## src/rtl/dmem_rmw_ctrl_if.sv

```systemverilog
// Core-side request/response and SRAM-side port bundle for the data-memory controller.
// slave is the controller's view; master is the core + SRAM side.
interface dmem_rmw_ctrl_if #(
  parameter int ADDR_W = 10
);
  logic [31:0]       req_addr_i;
  logic [31:0]       req_wdata_i;
  logic              req_write_i;
  logic              req_read_i;
  logic [3:0]        req_sign_mask_i;
  logic [31:0]       rdata_o;
  logic              stall_o;
  logic              misalign_o;
  logic [ADDR_W-1:0] sram_addr_o;
  logic              sram_re_o;
  logic              sram_we_o;
  logic [31:0]       sram_wdata_o;
  logic [31:0]       sram_rdata_i;

  modport slave (
    input  req_addr_i, req_wdata_i, req_write_i, req_read_i, req_sign_mask_i, sram_rdata_i,
    output rdata_o, stall_o, misalign_o, sram_addr_o, sram_re_o, sram_we_o, sram_wdata_o
  );

  modport master (
    output req_addr_i, req_wdata_i, req_write_i, req_read_i, req_sign_mask_i, sram_rdata_i,
    input  rdata_o, stall_o, misalign_o, sram_addr_o, sram_re_o, sram_we_o, sram_wdata_o
  );
endinterface

```

## src/rtl/dmem_rmw_ctrl.sv

```systemverilog
// RV32I MEM-stage data controller for a word-only SRAM: sub-word stores via read-modify-write,
// loads aligned and sign/zero-extended, one stall cycle for every two-cycle access.
module dmem_rmw_ctrl #(
  parameter int ADDR_W = 10
) (
  input  logic            clk_i,
  input  logic            reset_i,
  dmem_rmw_ctrl_if.slave  bus
);

  typedef enum logic [1:0] {S_IDLE = 2'd0, S_LOAD = 2'd1, S_MERGE = 2'd2} state_t;

  state_t            r_state;
  state_t            w_next;
  logic [ADDR_W-1:0] r_addr;
  logic [1:0]        r_off;
  logic              r_byte;
  logic              r_half;
  logic              r_sign;
  logic [15:0]       r_wdata;
  logic [31:0]       r_hold;

  logic              w_byte;
  logic              w_half;
  logic              w_word;
  logic              w_store;
  logic              w_load;
  logic              w_mis;
  logic              w_two;
  logic [ADDR_W-1:0] w_req_word;
  logic [31:0]       w_ld_data;
  logic              w_unused;

  function automatic logic [31:0] f_align_load(input logic [31:0] word, input logic [1:0] off,
                                               input logic is_byte, input logic is_half,
                                               input logic sgn);
    logic [7:0]  b;
    logic [15:0] h;
    b = word[{off, 3'b000} +: 8];
    h = off[1] ? word[31:16] : word[15:0];
    if (is_byte)      return {{24{sgn & b[7]}}, b};
    else if (is_half) return {{16{sgn & h[15]}}, h};
    else              return word;
  endfunction

  function automatic logic [31:0] f_merge(input logic [31:0] word, input logic [1:0] off,
                                          input logic is_byte, input logic is_half,
                                          input logic [15:0] wdata);
    logic [31:0] r;
    r = word;
    if (is_byte)                r[{off, 3'b000} +: 8] = wdata[7:0];
    else if (is_half && off[1]) r[31:16] = wdata;
    else if (is_half)           r[15:0]  = wdata;
    return r;
  endfunction

  // Request decode: write wins over read; a non-one-hot size behaves as a word.
  assign w_byte     = (bus.req_sign_mask_i[2:0] == 3'b001);
  assign w_half     = (bus.req_sign_mask_i[2:0] == 3'b010);
  assign w_word     = ~(w_byte | w_half);
  assign w_store    = bus.req_write_i;
  assign w_load     = bus.req_read_i & ~bus.req_write_i;
  assign w_mis      = (w_store | w_load) &
                      ((w_half & bus.req_addr_i[0]) | (w_word & (bus.req_addr_i[1:0] != 2'b00)));
  assign w_two      = ~w_mis & (w_load | (w_store & ~w_word));
  assign w_req_word = bus.req_addr_i[ADDR_W+1:2];
  assign w_ld_data  = f_align_load(bus.sram_rdata_i, r_off, r_byte, r_half, r_sign);
  assign w_unused   = ^{bus.req_addr_i[31:ADDR_W+2]};

  always_ff @(posedge clk_i or posedge reset_i) begin
    if (reset_i) r_state <= S_IDLE;
    else         r_state <= w_next;
  end

  always_comb begin
    w_next = r_state;
    case (r_state)
      S_IDLE:  if (w_two) w_next = w_load ? S_LOAD : S_MERGE;
      S_LOAD:  w_next = S_IDLE;
      S_MERGE: w_next = S_IDLE;
      default: w_next = S_IDLE;
    endcase
  end

  // Access context captured on the first cycle keeps the SRAM address stable for the second.
  always_ff @(posedge clk_i) begin
    if (r_state == S_IDLE && w_two) begin
      r_addr  <= w_req_word;
      r_off   <= bus.req_addr_i[1:0];
      r_byte  <= w_byte;
      r_half  <= w_half;
      r_sign  <= bus.req_sign_mask_i[3];
      r_wdata <= bus.req_wdata_i[15:0];
    end
  end

  always_ff @(posedge clk_i or posedge reset_i) begin
    if (reset_i)               r_hold <= 32'd0;
    else if (r_state == S_LOAD) r_hold <= w_ld_data;
  end

  always_comb begin
    bus.stall_o      = 1'b0;
    bus.sram_re_o    = 1'b0;
    bus.sram_we_o    = 1'b0;
    bus.misalign_o   = 1'b0;
    bus.sram_addr_o  = w_req_word;
    bus.sram_wdata_o = bus.req_wdata_i;
    bus.rdata_o      = r_hold;
    case (r_state)
      S_IDLE: begin
        if (w_mis) begin
          bus.misalign_o = 1'b1;
          bus.rdata_o    = 32'd0;
        end else if (w_store && w_word) begin
          bus.sram_we_o = 1'b1;
        end else if (w_two) begin
          bus.sram_re_o = 1'b1;
          bus.stall_o   = 1'b1;
        end
      end
      S_LOAD: begin
        bus.sram_addr_o = r_addr;
        bus.rdata_o     = w_ld_data;
      end
      S_MERGE: begin
        bus.sram_addr_o  = r_addr;
        bus.sram_we_o    = 1'b1;
        bus.sram_wdata_o = f_merge(bus.sram_rdata_i, r_off, r_byte, r_half, r_wdata);
      end
      default: ;
    endcase
    // Strobes held by the core must not reach the SRAM while reset is asserted.
    if (reset_i) begin
      bus.stall_o    = 1'b0;
      bus.sram_re_o  = 1'b0;
      bus.sram_we_o  = 1'b0;
      bus.misalign_o = 1'b0;
      bus.rdata_o    = 32'd0;
    end
  end

endmodule

```

## src/flat_wrapper.sv

```systemverilog
// flat-port wrapper written by rule: the top's interface ports become plain ports
module dmem_rmw_ctrl_flat 
#(
  parameter int ADDR_W = 10
)
  (clk_i, reset_i, bus_req_addr_i, bus_req_wdata_i, bus_req_write_i, bus_req_read_i, bus_req_sign_mask_i, bus_sram_rdata_i, bus_rdata_o, bus_stall_o, bus_misalign_o, bus_sram_addr_o, bus_sram_re_o, bus_sram_we_o, bus_sram_wdata_o);
  dmem_rmw_ctrl_if #(.ADDR_W(ADDR_W)) bus_i ();
  input  logic clk_i;
  input  logic reset_i;
  input wire logic [$bits(bus_i.req_addr_i)-1:0] bus_req_addr_i;
  input wire logic [$bits(bus_i.req_wdata_i)-1:0] bus_req_wdata_i;
  input wire logic [$bits(bus_i.req_write_i)-1:0] bus_req_write_i;
  input wire logic [$bits(bus_i.req_read_i)-1:0] bus_req_read_i;
  input wire logic [$bits(bus_i.req_sign_mask_i)-1:0] bus_req_sign_mask_i;
  input wire logic [$bits(bus_i.sram_rdata_i)-1:0] bus_sram_rdata_i;
  output wire logic [$bits(bus_i.rdata_o)-1:0] bus_rdata_o;
  output wire logic [$bits(bus_i.stall_o)-1:0] bus_stall_o;
  output wire logic [$bits(bus_i.misalign_o)-1:0] bus_misalign_o;
  output wire logic [$bits(bus_i.sram_addr_o)-1:0] bus_sram_addr_o;
  output wire logic [$bits(bus_i.sram_re_o)-1:0] bus_sram_re_o;
  output wire logic [$bits(bus_i.sram_we_o)-1:0] bus_sram_we_o;
  output wire logic [$bits(bus_i.sram_wdata_o)-1:0] bus_sram_wdata_o;
  assign bus_i.req_addr_i = bus_req_addr_i;
  assign bus_i.req_wdata_i = bus_req_wdata_i;
  assign bus_i.req_write_i = bus_req_write_i;
  assign bus_i.req_read_i = bus_req_read_i;
  assign bus_i.req_sign_mask_i = bus_req_sign_mask_i;
  assign bus_i.sram_rdata_i = bus_sram_rdata_i;
  assign bus_rdata_o = bus_i.rdata_o;
  assign bus_stall_o = bus_i.stall_o;
  assign bus_misalign_o = bus_i.misalign_o;
  assign bus_sram_addr_o = bus_i.sram_addr_o;
  assign bus_sram_re_o = bus_i.sram_re_o;
  assign bus_sram_we_o = bus_i.sram_we_o;
  assign bus_sram_wdata_o = bus_i.sram_wdata_o;
  dmem_rmw_ctrl #(.ADDR_W(ADDR_W)) u_core (.clk_i(clk_i), .reset_i(reset_i), .bus(bus_i));
endmodule
```

## config.mk

```make
export PLATFORM = ihp-sg13g2
export DESIGN_NAME = dmem_rmw_ctrl_flat
export DESIGN_NICKNAME = d
export VERILOG_FILES = /design/src/rtl/dmem_rmw_ctrl_if.sv /design/src/rtl/dmem_rmw_ctrl.sv /design/src/flat_wrapper.sv
export SDC_FILE = /design/constraint.sdc
export NUM_CORES = 1
export LEC_CHECK = 0
export BUFFER_PORTS_ARGS = -buffer_cell sg13g2_buf_4
export CAP_MARGIN = 40
export CELL_PAD_IN_SITES_DETAIL_PLACEMENT = 0
export CELL_PAD_IN_SITES_GLOBAL_PLACEMENT = 1
export CORE_MARGIN = 20
export CORE_UTILIZATION = 40
export CTS_CLUSTER_SIZE = 4
export DETAILED_ROUTE_END_ITERATION = 10
export GPL_TIMING_DRIVEN = 0
export PLACE_DENSITY_LB_ADDON = 0.1
export SLEW_MARGIN = 40
export SYNTH_ARGS = -nofsm -noshare
export SYNTH_HDL_FRONTEND = slang
export SYNTH_SLANG_ARGS = --single-unit
```

## constraint.sdc

```tcl
create_clock -name clk_i -period 3.55 [get_ports clk_i]
set_input_delay 0.5325 -clock clk_i [delete_from_list [all_inputs] [get_ports clk_i]]
set_output_delay 0.5325 -clock clk_i [all_outputs]
set_load 0.05 [all_outputs]
```

== Word level (Yosys, flattened, before mapping) ==
Index checks and enable logic that the tools add are counted.

* Eq/ne operators: 5
* Reduce and logical (&&, ||, !) cells: 6
* Bitwise gates (word level): 15
* Add/subtract/negate cells: 1
* Shifts and indexed selects: 3
* Multiplexer cells: 28

{| class="wikitable"
|+ Operators with widths
! cell !! number
|-
| 32-bit two-way mux || 6
|-
| 16-bit two-way mux || 4
|-
| 32-bit one-hot mux with 2 select lines || 1
|-
| 32-bit bitwise mux || 1
|-
| 8-bit by 7-bit variable shift with 32-bit output (first input constant) || 1
|-
| 32-bit by 6-bit indexed part select with 8-bit output || 1
|-
| 8-bit by 7-bit indexed part select with 32-bit output || 1
|-
| 1-bit two-way mux || 11
|-
| 10-bit two-way mux || 1
|-
| 1-bit AND || 8
|-
| 5-bit negation with 7-bit output || 1
|-
| 2-bit two-way mux || 3
|-
| 1-bit OR || 4
|-
| 3-bit by 1-bit == test with 1-bit output (second input constant) || 1
|-
| 3-bit by 2-bit == test with 1-bit output (second input constant) || 1
|-
| 1-bit logical AND || 3
|-
| 1-bit inverter || 3
|-
| 2-bit by 1-bit == test with 1-bit output (second input constant) || 1
|-
| 2-bit == test (second input constant) || 1
|-
| 2-bit zero test || 1
|-
| 2-bit by 1-bit inequality test with 1-bit output (second input constant) || 1
|-
| 1-bit one-hot mux with 2 select lines || 1
|-
| 2-bit nonzero test || 1
|-
| 2-bit OR reduction || 1
|}

* Register bits: 65
* Input port bits: 104
* Output and inout port bits: 78

== Longest topological paths before layout ==
Gate-level depths: netlist of the first run.

* Depth in word-level cells: 13
* Depth in mapped cells: 8

== Worst setup path before layout of the first run ==
OpenSTA, ideal clock, no wires.

* Kind: input to output
* From: input port reset_i
* To: output port bus_rdata_o[0]
* Cell stages on the path: 4
* Path buffers: 1
* Setup slack: 1.276 ns
* Data arrival time: 1.741 ns
* Cells stage by stage: inv_1 -> nand2b_1 -> buf_1 -> o21ai_1

* Word-level cells in the longest chain between the ends: 1

{| class="wikitable"
|+ RTL lines
! item !! line !! source
|-
| start, declared || flat_wrapper.sv:9 || <nowiki>input logic reset_i;</nowiki>
|-
| 32-bit two-way mux || dmem_rmw_ctrl.sv:134 || <nowiki>if (reset_i) begin</nowiki>
|-
| end, declared || flat_wrapper.sv:16 || <nowiki>output wire logic [$bits(bus_i.rdata_o)-1:0] bus_rdata_o;</nowiki>
|}

No other way between the ends.

== Worst setup path in the final report of the first run ==
* From: register u_core.r_off[1]
* To: output port bus_sram_wdata_o[25]

* Word-level cells in the longest chain between the ends: 5
* Elaborated cells on any way between the ends: 8

{| class="wikitable"
|+ RTL lines
! item !! line !! source
|-
| start, declared || dmem_rmw_ctrl.sv:16 || <nowiki>logic [1:0] r_off;</nowiki>
|-
| start signal, assigned || dmem_rmw_ctrl.sv:89 || <nowiki>r_off <= bus.req_addr_i[1:0];</nowiki>
|-
| 5-bit negation with 7-bit output || dmem_rmw_ctrl.sv:51 || <nowiki>if (is_byte) r[{off, 3'b000} +: 8] = wdata[7:0];</nowiki>
|-
| 8-bit by 7-bit indexed part select with 32-bit output or 8-bit by 7-bit variable shift with 32-bit output (tied branches) || dmem_rmw_ctrl.sv:51 ||
|-
| 32-bit bitwise mux || dmem_rmw_ctrl.sv:51 ||
|-
| 32-bit two-way mux (*) || dmem_rmw_ctrl.sv:51 ||
|-
| 32-bit two-way mux (*) || dmem_rmw_ctrl.sv:110 || <nowiki>case (r_state)</nowiki>
|-
| end, declared || flat_wrapper.sv:22 || <nowiki>output wire logic [$bits(bus_i.sram_wdata_o)-1:0] bus_sram_wdata_o;</nowiki>
|}

Every way passes the cells marked *; elsewhere a longest branch is shown, timed or not.

==> qor.csv, run 1 <==
stage;metric;value;unit
outcome;status;finished with violations;
outcome;failing checks;fanout limit;
global_route;largest net degree at the start of global routing;17;
clocking;H-tree depth;4;
clocking;clock-pin slew on the worst setup and hold paths;0.03;ns
worst_setup_path;Worst setup SP type;flip-flop;
sta;clk_skew;0.00232;ns
sta;max-fanout violation count;1;
clocking;cts-stage hold buffer count;0;
sta;Sum Neg Setup Slack;0;ns
global_route;GRT Metal2 Usage;25.0;%
floorplanning;Initial Util;41.7;%
final_layout;nets;937;
routing;Routed Antenna Nets;0;
sta;worst hold slack;0.284;ns
floorplanning;die width;185;um
clocking;post-cts sizing count;0;
clocking;clk sinks;65;
place;IO buf count;161;
clocking;Worst-Skew Late Latency;0.29;ns
global_route;GR Util All Layers;10.2;%
final_layout;Area Growth Syn to Fin;43.8;%
floorplanning;die area;0.0344;sq mm
run;Max Cap Violations;0;
sta;Period minus WS final;2.60;ns
final_layout;share of cells above drive strength 1;25.7;%
floorplanning;# rows;37;
sta;f_max;384;MHz
sta;final hold viol count;0;
sta;crit share post-route;73.3;%
worst_setup_path;critical path fanouts, max;8;
clocking;CTS tree;built;
clocking;Num CTS Buffers;17;
synthesis;YS warnings;1;
sta;RSZ-0062 raised after global routing;no;
place;GP Congestion;0.579;
clocking;Clock Tree Root;buf_8;
routing;drt first-iter violations;230;
sta;Slew @ Worst Pin;0.293;ns
global_route;vias in the first global route;5300;
place;Placement Setup Slack;1.15;ns
power_and_ir_drop;power per cell area;270;mW/mm^2
synthesis;cell area after synthesis;0.00846;sq mm
worst_setup_path;WP data required;3.02;ns
min_path;HP Class;reg2reg;
global_route;grt ovf;0;
worst_setup_path;kind of end point of the critical path;primary output;
synthesis;syn avg cell area;14.6;sq um
floorplanning;IO Pins;182;
global_route;busiest grt layer;Metal2;
final_layout;antenna cells;0;
synthesis;Post-Synthesis Cells;579;
power_and_ir_drop;Max rail drop VDD;8.66;mV
sta;final setup vio count;0;
sta;setup ws final;0.947;ns
floorplanning;Die Span Y;185;um
synthesis;post-synthesis sequential area ratio;37.7;%
routing;first-pass detailed-route iteration total;4;
worst_setup_path;arrival time worst endpoint;2.07;ns
routing;DRC;0;
clocking;Setup Fix Bufs, Post-CTS;0;
floorplanning;tap cells;0;
global_route;first-pass GRT wire length;38500;um
power_and_ir_drop;Pleak;0.601;uW
synthesis;Post-synth top flop;dfrbpq_1;
sta;Final Slew Violations;0;
sta;slew margin rel.;88.3;%
routing;per-cell routed wire length;30.3;um
floorplanning;core area;0.0203;sq mm
clocking;Bufs on Longest Clock Path;2;
global_route;GR Metal3 Demand/Resource;16.5;%
place;post-DP HPWL;21500;um
final_layout;Filler cells;1147;
power_and_ir_drop;Overall Power;3280;uW
worst_setup_path;Crit Path Category;reg2out;
routing;via count;4937;
global_route;Metal4 GRT Util;0.211;%
synthesis;#FFs+latches synth;65;
routing;final wirelength;25700;um
synthesis;Synth cell types;30;
final_layout;post-layout util;60.0;%
routing;DR vias/cell;5.84;
global_route;initial antenna violation count;0;
-- final timing paths --
| check | startpoint | endpoint | slack (ns) | depth (start not counted) |
|---|---|---|---|---|
| max | u_core.r_off[1] | bus_sram_wdata_o[25] | 0.95 | 11 |
| min | u_core.r_hold[0] | u_core.r_hold[0] | 0.28 | 2 |
| max reg2reg | u_core.r_off[1] | u_core.r_hold[9] | 1.84 | 10 |
| min reg2reg | u_core.r_hold[0] | u_core.r_hold[0] | 0.28 | 2 |
| max in group asynchronous | reset_i | u_core.r_hold[1] | 2.60 | 4 |
| min in group asynchronous | reset_i | u_core.r_hold[22] | 0.63 | 3 |
-- worst max-delay path, stage by stage (launching register included) --
cell and delay [ns]:
dfrbpq_1 0.19, buf_8 0.08, buf_1 0.16, nand2_1 0.07, buf_4 0.10, buf_1 0.20, buf_4 0.17, buf_1 0.23
mux2_1 0.22, o21ai_1 0.15, o21ai_1 0.09, buf_4 0.13
-- report_power, final --
part / switching [uW] / internal [uW]
logic: 536 / 393
clock network: 288 / 686
registers: 97.0 / 1280
total: 921 / 2360
-- layout by cell type (no fill, tap or decap), types with 5 or more instances in the layout --
cell / Yosys / routed
o21ai_1: 110 / 110
buf_8: 4 / 5
buf_1: 19 / 63
buf_16: 3 / 19
nand3_1: 17 / 17
buf_4: 11 / 172
buf_2: 12 / 12
dfrbpq_1: 65 / 65
inv_1: 8 / 23
nand2_1: 143 / 143
mux2_1: 66 / 66
nor2b_1: 20 / 20
nor2_1: 17 / 17
a221oi_1: 9 / 9
nand2_2: 5 / 5
tiehi: 1 / 31
nand2b_1: 5 / 5
a21oi_1: 42 / 42
-- area by class of cell --
class / count / area [sq um] / share of cell area, %
Sequential cell: 65 / 3180 / 26.2
Buffer: 49 / 637 / 5.24
Tie cell: 31 / 225 / 1.85
Inverter: 9 / 50.8 / 0.418
Clock buffer: 17 / 749 / 6.16
Clock inverter: 15 / 81.6 / 0.671
Timing Repair Buffer: 205 / 2660 / 21.8
Multi-Input combinational cell: 455 / 4580 / 37.6
-- cell families after synthesis --
kind of cell / count (synthesis) / share of synthesized area (%)
AO/OA/AOI/OAI: 168 / 18.9
XOR/XNOR: 1 / 0.172
buffers and inverters: 58 / 8.13
flip-flops: 65 / 37.7
multiplexers: 67 / 14.6
other: 1 / 0.0858
AND/OR/NAND/NOR: 219 / 20.5
-- sequential cells by signal, indices dropped and copies added (netlist names) --
| signal | count |
|---|---|
| u_core.r_wdata | 16 |
| u_core.r_byte | 1 |
| u_core.r_state | 2 |
| u_core.r_half | 1 |
| u_core.r_sign | 1 |
| u_core.r_off | 2 |
| u_core.r_addr | 10 |
| u_core.r_hold | 32 |
-- Yosys cell counts, types with 4 or more instances --
master    number  share of area, %
a221oi_1       9               1.5
mux2_1        66                14
nand2b_1       5              0.54
and2_1         4              0.43
dfrbpq_1      65                38
buf_8          4               1.1
o21ai_1      110                12
nand3_1       17               1.8
nand2_1      143                12
nand2_2        5              0.64
a21o_1         4              0.60
buf_2         12               1.3
nor2_1        17               1.5
nor2b_1       20               2.1
inv_1          8              0.51
buf_1         19               1.6
a21oi_1       42               4.5
buf_4         11               1.9
-- through the flow --
| step | area [sq um] | instances |
|---|---|---|
| after floorplan | 8670 | 609 |
| after global placement | 11000 | 770 |
| after detailed placement | 11300 | 814 |
| after CTS | 12200 | 846 |
| after global routing | 12200 | 846 |
| final | 12200 | 846 |
-- routing by layer --
layer / vias to the layer above / wire length (um)
Metal5: - / 0
Metal4: 0 / 768
Metal3: 105 / 11600
Metal2: 2295 / 13300
Metal1: 2537 / -
Power figures use the tool's default switching activity.
==> run 2: changes to the inputs <==
- CORE_UTILIZATION: 40 -> 36
- clock period: 3.55 -> 2.2 ns (I/O delays scaled with it)
==> qor.csv, run 2 (synthesis results as in run 1) <==
stage;metric;value;unit;change
final_layout;register with the most flip-flops;u_core.r_hold;;
clocking;cts-stage hold buffer count;0;;unchanged
floorplanning;Initial Util;37.6;%;-4.1 points
routing;per-cell routed wire length;31.2;um;+2.8%
global_route;GR Util All Layers;9.59;%;-0.59 points
final_layout;nets;941;;+0.43%
outcome;status;finished with violations;;
clocking;clock-pin slew on the worst setup and hold paths;0.03;ns;about the same
worst_setup_path;Critical R2R Capture;u_core.r_hold[0];;
power_and_ir_drop;Pleak;0.737;uW;+23%
clocking;Worst-Skew Late Latency;0.29;ns;about the same
power_and_ir_drop;power per cell area;437;mW/mm^2;+62%
outcome;failing checks;fanout limit;;
sta;final hold viol count;0;;unchanged
clocking;clk sinks;65;;unchanged
floorplanning;Die Span Y;193;um;+4.2%
final_layout;most common cell after layout, fill and taps aside;buf_4;;
floorplanning;tap cells;0;;unchanged
routing;drt first-iter violations;286;;+24%
final_layout;post-route insts no fill;850;;+0.47%
final_layout;Top Registers;u_core.r_hold x32, u_core.r_wdata x16, u_core.r_addr x10;;
power_and_ir_drop;power share of the clock group;29.8;%;about the same
final_layout;antenna cells;0;;unchanged
clocking;Clock Tree Root;buf_8;;
min_path;HP Class;in2reg;;
power_and_ir_drop;switching power;1510;uW;+65%
worst_setup_path;slowest stage delay, CP;0.18;ns;-0.05 ns
sta;f_max;476;MHz;
worst_setup_path;kind of end point of the critical path;primary output;;
sta;RSZ-0062 raised after global routing;no;;
routing;Routed Antenna Nets;0;;unchanged
sta;max-fanout violation count;1;;unchanged
sta;final setup vio count;0;;unchanged
place;IO buf count;161;;unchanged
run;Max Cap Violations;0;;unchanged
sta;Slew @ Worst Pin;0.306;ns;+0.0134 ns
final_layout;share of cells above drive strength 1;26.4;%;+0.70 points
power_and_ir_drop;Internal;3820;uW;+62%
worst_setup_path;Reg2Reg Launch Point;u_core.r_byte;;
worst_setup_path;critical path fanouts, max;8;;unchanged
power_and_ir_drop;sequential share of power;41.6;%;-0.4 points
worst_setup_path;CP top delay family;buffers and inverters;;
place;Placed Cells;814;;unchanged
sta;Final Slew Violations;0;;unchanged
worst_setup_path;Reg2Reg Depth;9;;-1
power_and_ir_drop;Max rail drop VDD;7.50;mV;-13%
global_route;first-pass GRT wire length;39000;um;+1.4%
worst_setup_path;arrival time worst endpoint;1.77;ns;-0.30 ns
sta;Period minus WS final;2.10;ns;
worst_setup_path;CP max-delay cell;dfrbpq_1;;
power_and_ir_drop;Net Sw Frac;28.4;%;+0.35 points
worst_setup_path;Buffers & Inverters on Critical Path;7;;unchanged
sta;slew margin rel.;87.8;%;-0.54 points
final_layout;Area Growth Syn to Fin;44.4;%;
sta;Sum Neg Setup Slack;0;ns;unchanged
power_and_ir_drop;part of the power in combinational logic;28.5;%;+0.2 points
worst_setup_path;crit-path cells;buf_8 -> buf_2 -> inv_2 -> buf_1 -> nor3_2 -> buf_2 -> buf_1 -> a21oi_1 -> o21ai_1 -> buf_4;;
place;post-DP HPWL;22100;um;+2.6%
routing;final wirelength;26500;um;+3.3%
place;GP Congestion;0.584;;+0.88%
final_layout;max FFs per register;32;;unchanged
final_layout;most frequent cells in the layout;buf_4, nand2_1, o21ai_1;;
worst_setup_path;critical path capture point;bus_sram_wdata_o[23];;
floorplanning;IO Pins;182;;unchanged
worst_setup_path;start point of the critical path;u_core.r_off[1];;
global_route;largest net degree at the start of global routing;17;;unchanged
floorplanning;die area;0.0374;sq mm;+8.7%
floorplanning;die width;193;um;+4.2%
global_route;vias in the first global route;5312;;+0.23%
global_route;grt ovf;0;;unchanged
worst_setup_path;FF-to-FF setup slack;0.70;ns;-1.14 ns
worst_setup_path;Crit Path Category;reg2out;;
sta;crit share post-route;95.5;%;
routing;DR vias/cell;5.76;;-1.3%
clocking;CTS tree;built;;
floorplanning;# rows;39;;+5.4%
final_layout;post-layout util;54.3;%;-5.7 points
clocking;H-tree depth;4;;unchanged
worst_setup_path;Worst setup SP type;flip-flop;;
global_route;initial antenna violation count;0;;unchanged
sta;clk_skew;0.00604;ns;+0.00372 ns
clocking;Num CTS Buffers;17;;unchanged
clocking;Bufs on Longest Clock Path;2;;unchanged
routing;first-pass detailed-route iteration total;4;;unchanged
floorplanning;core area;0.0225;sq mm;+11%
worst_setup_path;WP data required;1.87;ns;-1.15 ns
routing;via count;4894;;-0.87%
routing;DRC;0;;unchanged
worst_setup_path;cell count along the critical path;10;;-1
[run 2: final cells by class]
| type | instances | area [sq um] |
|---|---|---|
| sequential | 65 | 3180 |
| multi-input combinational | 455 | 4580 |
| clock buffer | 17 | 749 |
| clock inverter | 15 | 81.6 |
| tie | 31 | 225 |
| buffer | 49 | 637 |
| timing repair buffer | 209 | 2700 |
| inverter | 9 | 50.8 |
| fill | 1315 | 10300 |
[run 2: routing by layer]
layer | vias to the layer above | global-route usage [%] | wire length, um
Metal1 | 2542 | - | -
Metal4 | 0 | 0.0844 | 475
Metal5 | - | 0 | 0
Metal2 | 2270 | 22.4 | 13500
Metal3 | 82 | 16.5 | 12600
[run 2: worst min path at each step]
stage	startpoint	slack (ns)	endpoint	cells past startpoint
3_3_place_gp	u_core.r_hold[6]	0.27	u_core.r_hold[6]	2
6_report	bus_req_read_i	0.21	u_core.r_state[0]	3
2_1_floorplan	u_core.r_hold[8]	0.26	u_core.r_hold[8]	2
5_1_grt	bus_req_read_i	0.19	u_core.r_state[0]	3
4_1_cts	bus_req_read_i	0.18	u_core.r_state[0]	3
3_5_place_dp	u_core.r_hold[9]	0.28	u_core.r_hold[9]	2
[run 2: through the flow]
stage	hold WS (ns)	total power [uW]	setup slack, ns	cell area, sq um
global placement	0.271	3670	-0.129	11000
detailed placement	0.275	3740	0.101	11300
global route	0.193	5560	0.00150	12200
floorplan	0.262	3160	0.331	8670
finish	0.215	5340	0.0993	12200
CTS	0.184	5340	0.0558	12200
[run 2: worst reg2reg max path, delay by kind of cell (launching register included)]
family / cells / stage delay (ns)
buf+inv: 5 / 0.64
compound gates: 2 / 0.33
simple gates: 2 / 0.24
flops: 1 / 0.19
[run 2: what timing repair did]
item                       4_1_cts  5_1_grt
pin swaps                        1        5
hold endpoints to repair         0        0
setup buffers                    1        3
setup endpoints to repair       23       24
resized for setup                3        5
[run 2: power by group through the flow]
stage               Sequential [uW]  Combinational, uW  Clock, uW
detailed placement             2240               1500          0
CTS                            2220               1520       1610
global route                   2250               1640       1660
global placement               2230               1440          0
finish                         2220               1520       1590
floorplan                      2180                984          0
==> run 3: changes to the inputs <==
- CORE_ASPECT_RATIO: not set -> 0.6
==> qor.csv, run 3 (synthesis results as in run 1) <==
stage;metric;value;unit;change
routing;first-pass detailed-route iteration total;5;;+1
floorplanning;IO Pins;182;;unchanged
worst_setup_path;CP max-delay cell;mux4_1;;
worst_setup_path;start point of the critical path;u_core.r_off[1];;
power_and_ir_drop;Internal;3830;uW;+0.27%
power_and_ir_drop;part of the power in combinational logic;28.7;%;+0.2 points
global_route;grt ovf;0;;unchanged
worst_setup_path;Crit Path Category;reg2out;;
sta;Final Slew Violations;0;;unchanged
routing;via count;5028;;+2.7%
sta;max-fanout violation count;1;;unchanged
clocking;Bufs on Longest Clock Path;2;;unchanged
routing;drt first-iter violations;271;;-5.2%
sta;Sum Neg Setup Slack;0;ns;unchanged
clocking;clk sinks;65;;unchanged
power_and_ir_drop;Pleak;0.734;uW;-0.37%
place;post-DP HPWL;24300;um;+10%
clocking;cts-stage hold buffer count;0;;unchanged
worst_setup_path;WP data required;1.87;ns;about the same
routing;per-cell routed wire length;33.9;um;+8.7%
floorplanning;die area;0.0378;sq mm;+1.1%
clocking;Worst-Skew Late Latency;0.30;ns;about the same
final_layout;nets;941;;unchanged
floorplanning;die width;238;um;+23%
final_layout;most frequent cells in the layout;buf_4, nand2_1, o21ai_1;;
final_layout;share of cells above drive strength 1;27.5;%;+1.2 points
global_route;largest net degree at the start of global routing;17;;unchanged
worst_setup_path;CP most frequent cell;buf_4;;
sta;final setup vio count;0;;unchanged
sta;Period minus WS final;2.09;ns;-0.0149 ns
global_route;initial antenna violation count;0;;unchanged
routing;DRC;0;;unchanged
final_layout;Top Registers;u_core.r_hold x32, u_core.r_wdata x16, u_core.r_addr x10;;
worst_setup_path;CP top delay family;buffers and inverters;;
power_and_ir_drop;power share of the clock group;29.9;%;about the same
power_and_ir_drop;Max rail drop VDD;9.51;mV;+27%
worst_setup_path;critical path fanouts, max;8;;unchanged
sta;crit share post-route;94.8;%;-0.68 points
worst_setup_path;arrival time worst endpoint;1.76;ns;about the same
worst_setup_path;Reg2Reg Launch Point;u_core.r_byte;;
floorplanning;core area;0.0224;sq mm;-0.58%
min_path;hold_sp;bus_req_read_i;;
sta;slew margin rel.;86.6;%;-1.2 points
sta;Slew @ Worst Pin;0.337;ns;+0.0309 ns
place;Placement Setup Slack;0.129;ns;+0.0279 ns
global_route;vias in the first global route;5208;;-2.0%
floorplanning;Initial Util;37.8;%;+0.22 points
sta;final hold viol count;0;;unchanged
run;Max Cap Violations;0;;unchanged
clocking;clock-pin slew on the worst setup and hold paths;0.03;ns;about the same
final_layout;antenna cells;0;;unchanged
place;GP Congestion;0.593;;+1.5%
routing;Routed Antenna Nets;0;;unchanged
routing;DR vias/cell;5.92;;+2.7%
clocking;Num CTS Buffers;17;;unchanged
final_layout;register with the most flip-flops;u_core.r_hold;;
sta;RSZ-0062 raised after global routing;no;;
worst_setup_path;crit-path cells;buf_8 -> buf_4 -> mux4_1 -> a21o_1 -> nand2_2 -> buf_4 -> buf_2 -> o21ai_1 -> buf_4;;
clocking;CTS tree;built;;
worst_setup_path;kind of end point of the critical path;primary output;;
sta;clk_skew;0.00293;ns;-0.00311 ns
global_route;first-pass GRT wire length;41500;um;+6.5%
clocking;Clock Tree Root;buf_8;;
outcome;failing checks;fanout limit;;
min_path;HP Class;in2reg;;
floorplanning;# rows;30;;-23%
power_and_ir_drop;power per cell area;441;mW/mm^2;+0.93%
final_layout;post-layout util;54.7;%;+0.43 points
sta;f_max;479;MHz;+0.71%
power_and_ir_drop;switching power;1570;uW;+3.3%
worst_setup_path;Buffers & Inverters on Critical Path;5;;-2
worst_setup_path;slowest stage delay, CP;0.22;ns;+0.04 ns
final_layout;most common cell after layout, fill and taps aside;buf_4;;
worst_setup_path;Worst setup SP type;flip-flop;;
floorplanning;Die Span Y;159;um;-18%
global_route;GR Util All Layers;10.0;%;+0.42 points
routing;final wirelength;28800;um;+8.7%
final_layout;max FFs per register;32;;unchanged
power_and_ir_drop;Net Sw Frac;29.0;%;+0.62 points
clocking;H-tree depth;4;;unchanged
sta;setup ws final;0.114;ns;+0.0149 ns
final_layout;Area Growth Syn to Fin;44.7;%;
power_and_ir_drop;sequential share of power;41.4;%;-0.2 points
place;IO buf count;161;;unchanged
outcome;status;finished with violations;;
floorplanning;tap cells;0;;unchanged
run 3: layout make-up:
class                      instances  area [sq um]
fill                            1278         10100
multi-input combinational        455          4580
sequential                        65          3180
timing repair buffer             209          2730
clock buffer                      17           749
buffer                            49           637
tie                               31           225
clock inverter                    15          81.6
inverter                           9          50.8
run 3: what timing repair did:
| action | CTS | global route |
|---|---|---|
| setup buffers | 3 | 2 |
| pin swaps | 2 | 5 |
| hold endpoints to repair | 0 | 0 |
| endpoints found under the setup margin | 21 | 44 |
| gates resized for setup | 3 | 16 |
run 3: final timing paths:
path,to,slack [ns],cells after the start
setup reg to reg,u_core.r_hold[31],0.70,9
max in group asynchronous,u_core.r_hold[22],1.29,4
min in group asynchronous,u_core.r_hold[8],0.33,2
hold / removal,u_core.r_state[0],0.21,3
setup / recovery,bus_rdata_o[11],0.11,9
hold reg to reg,u_core.r_hold[9],0.28,2
run 3: worst register-to-register path, stage delays in order, from the launching register on:
cell	delay [ns]
dfrbpq_1	0.20
buf_4	0.11
buf_1	0.18
inv_1	0.14
a21o_1	0.17
nand2b_1	0.05
buf_4	0.12
buf_8	0.09
buf_1	0.20
o21ai_1	0.12
run 3: per-layer routing:
layer,vias up,wire length [um],global-route usage [%]
Metal5,-,72,0
Metal4,10,886,0.0919
Metal3,149,15000,18.9
Metal2,2331,12900,21.2
Metal1,2538,-,-
run 3: metrics by stage:
stage                     instances  hold WS, ns  cell area, sq um  power [uW]
after floorplan                 609        0.262              8670        3160
after global placement          770        0.272             11000        3660
after detailed placement        813        0.276             11300        3750
after CTS                       848        0.193             12200        5390
after global routing            850        0.199             12200        5600
final                           850        0.209             12200        5400
run 3: power groups by stage:
stage               clock network (uW)  logic (uW)  registers, uW
detailed placement                   0        1510           2250
CTS                               1630        1530           2230
floorplan                            0         984           2180
finish                            1610        1550           2240
global placement                     0        1430           2230
global route                      1680        1670           2250
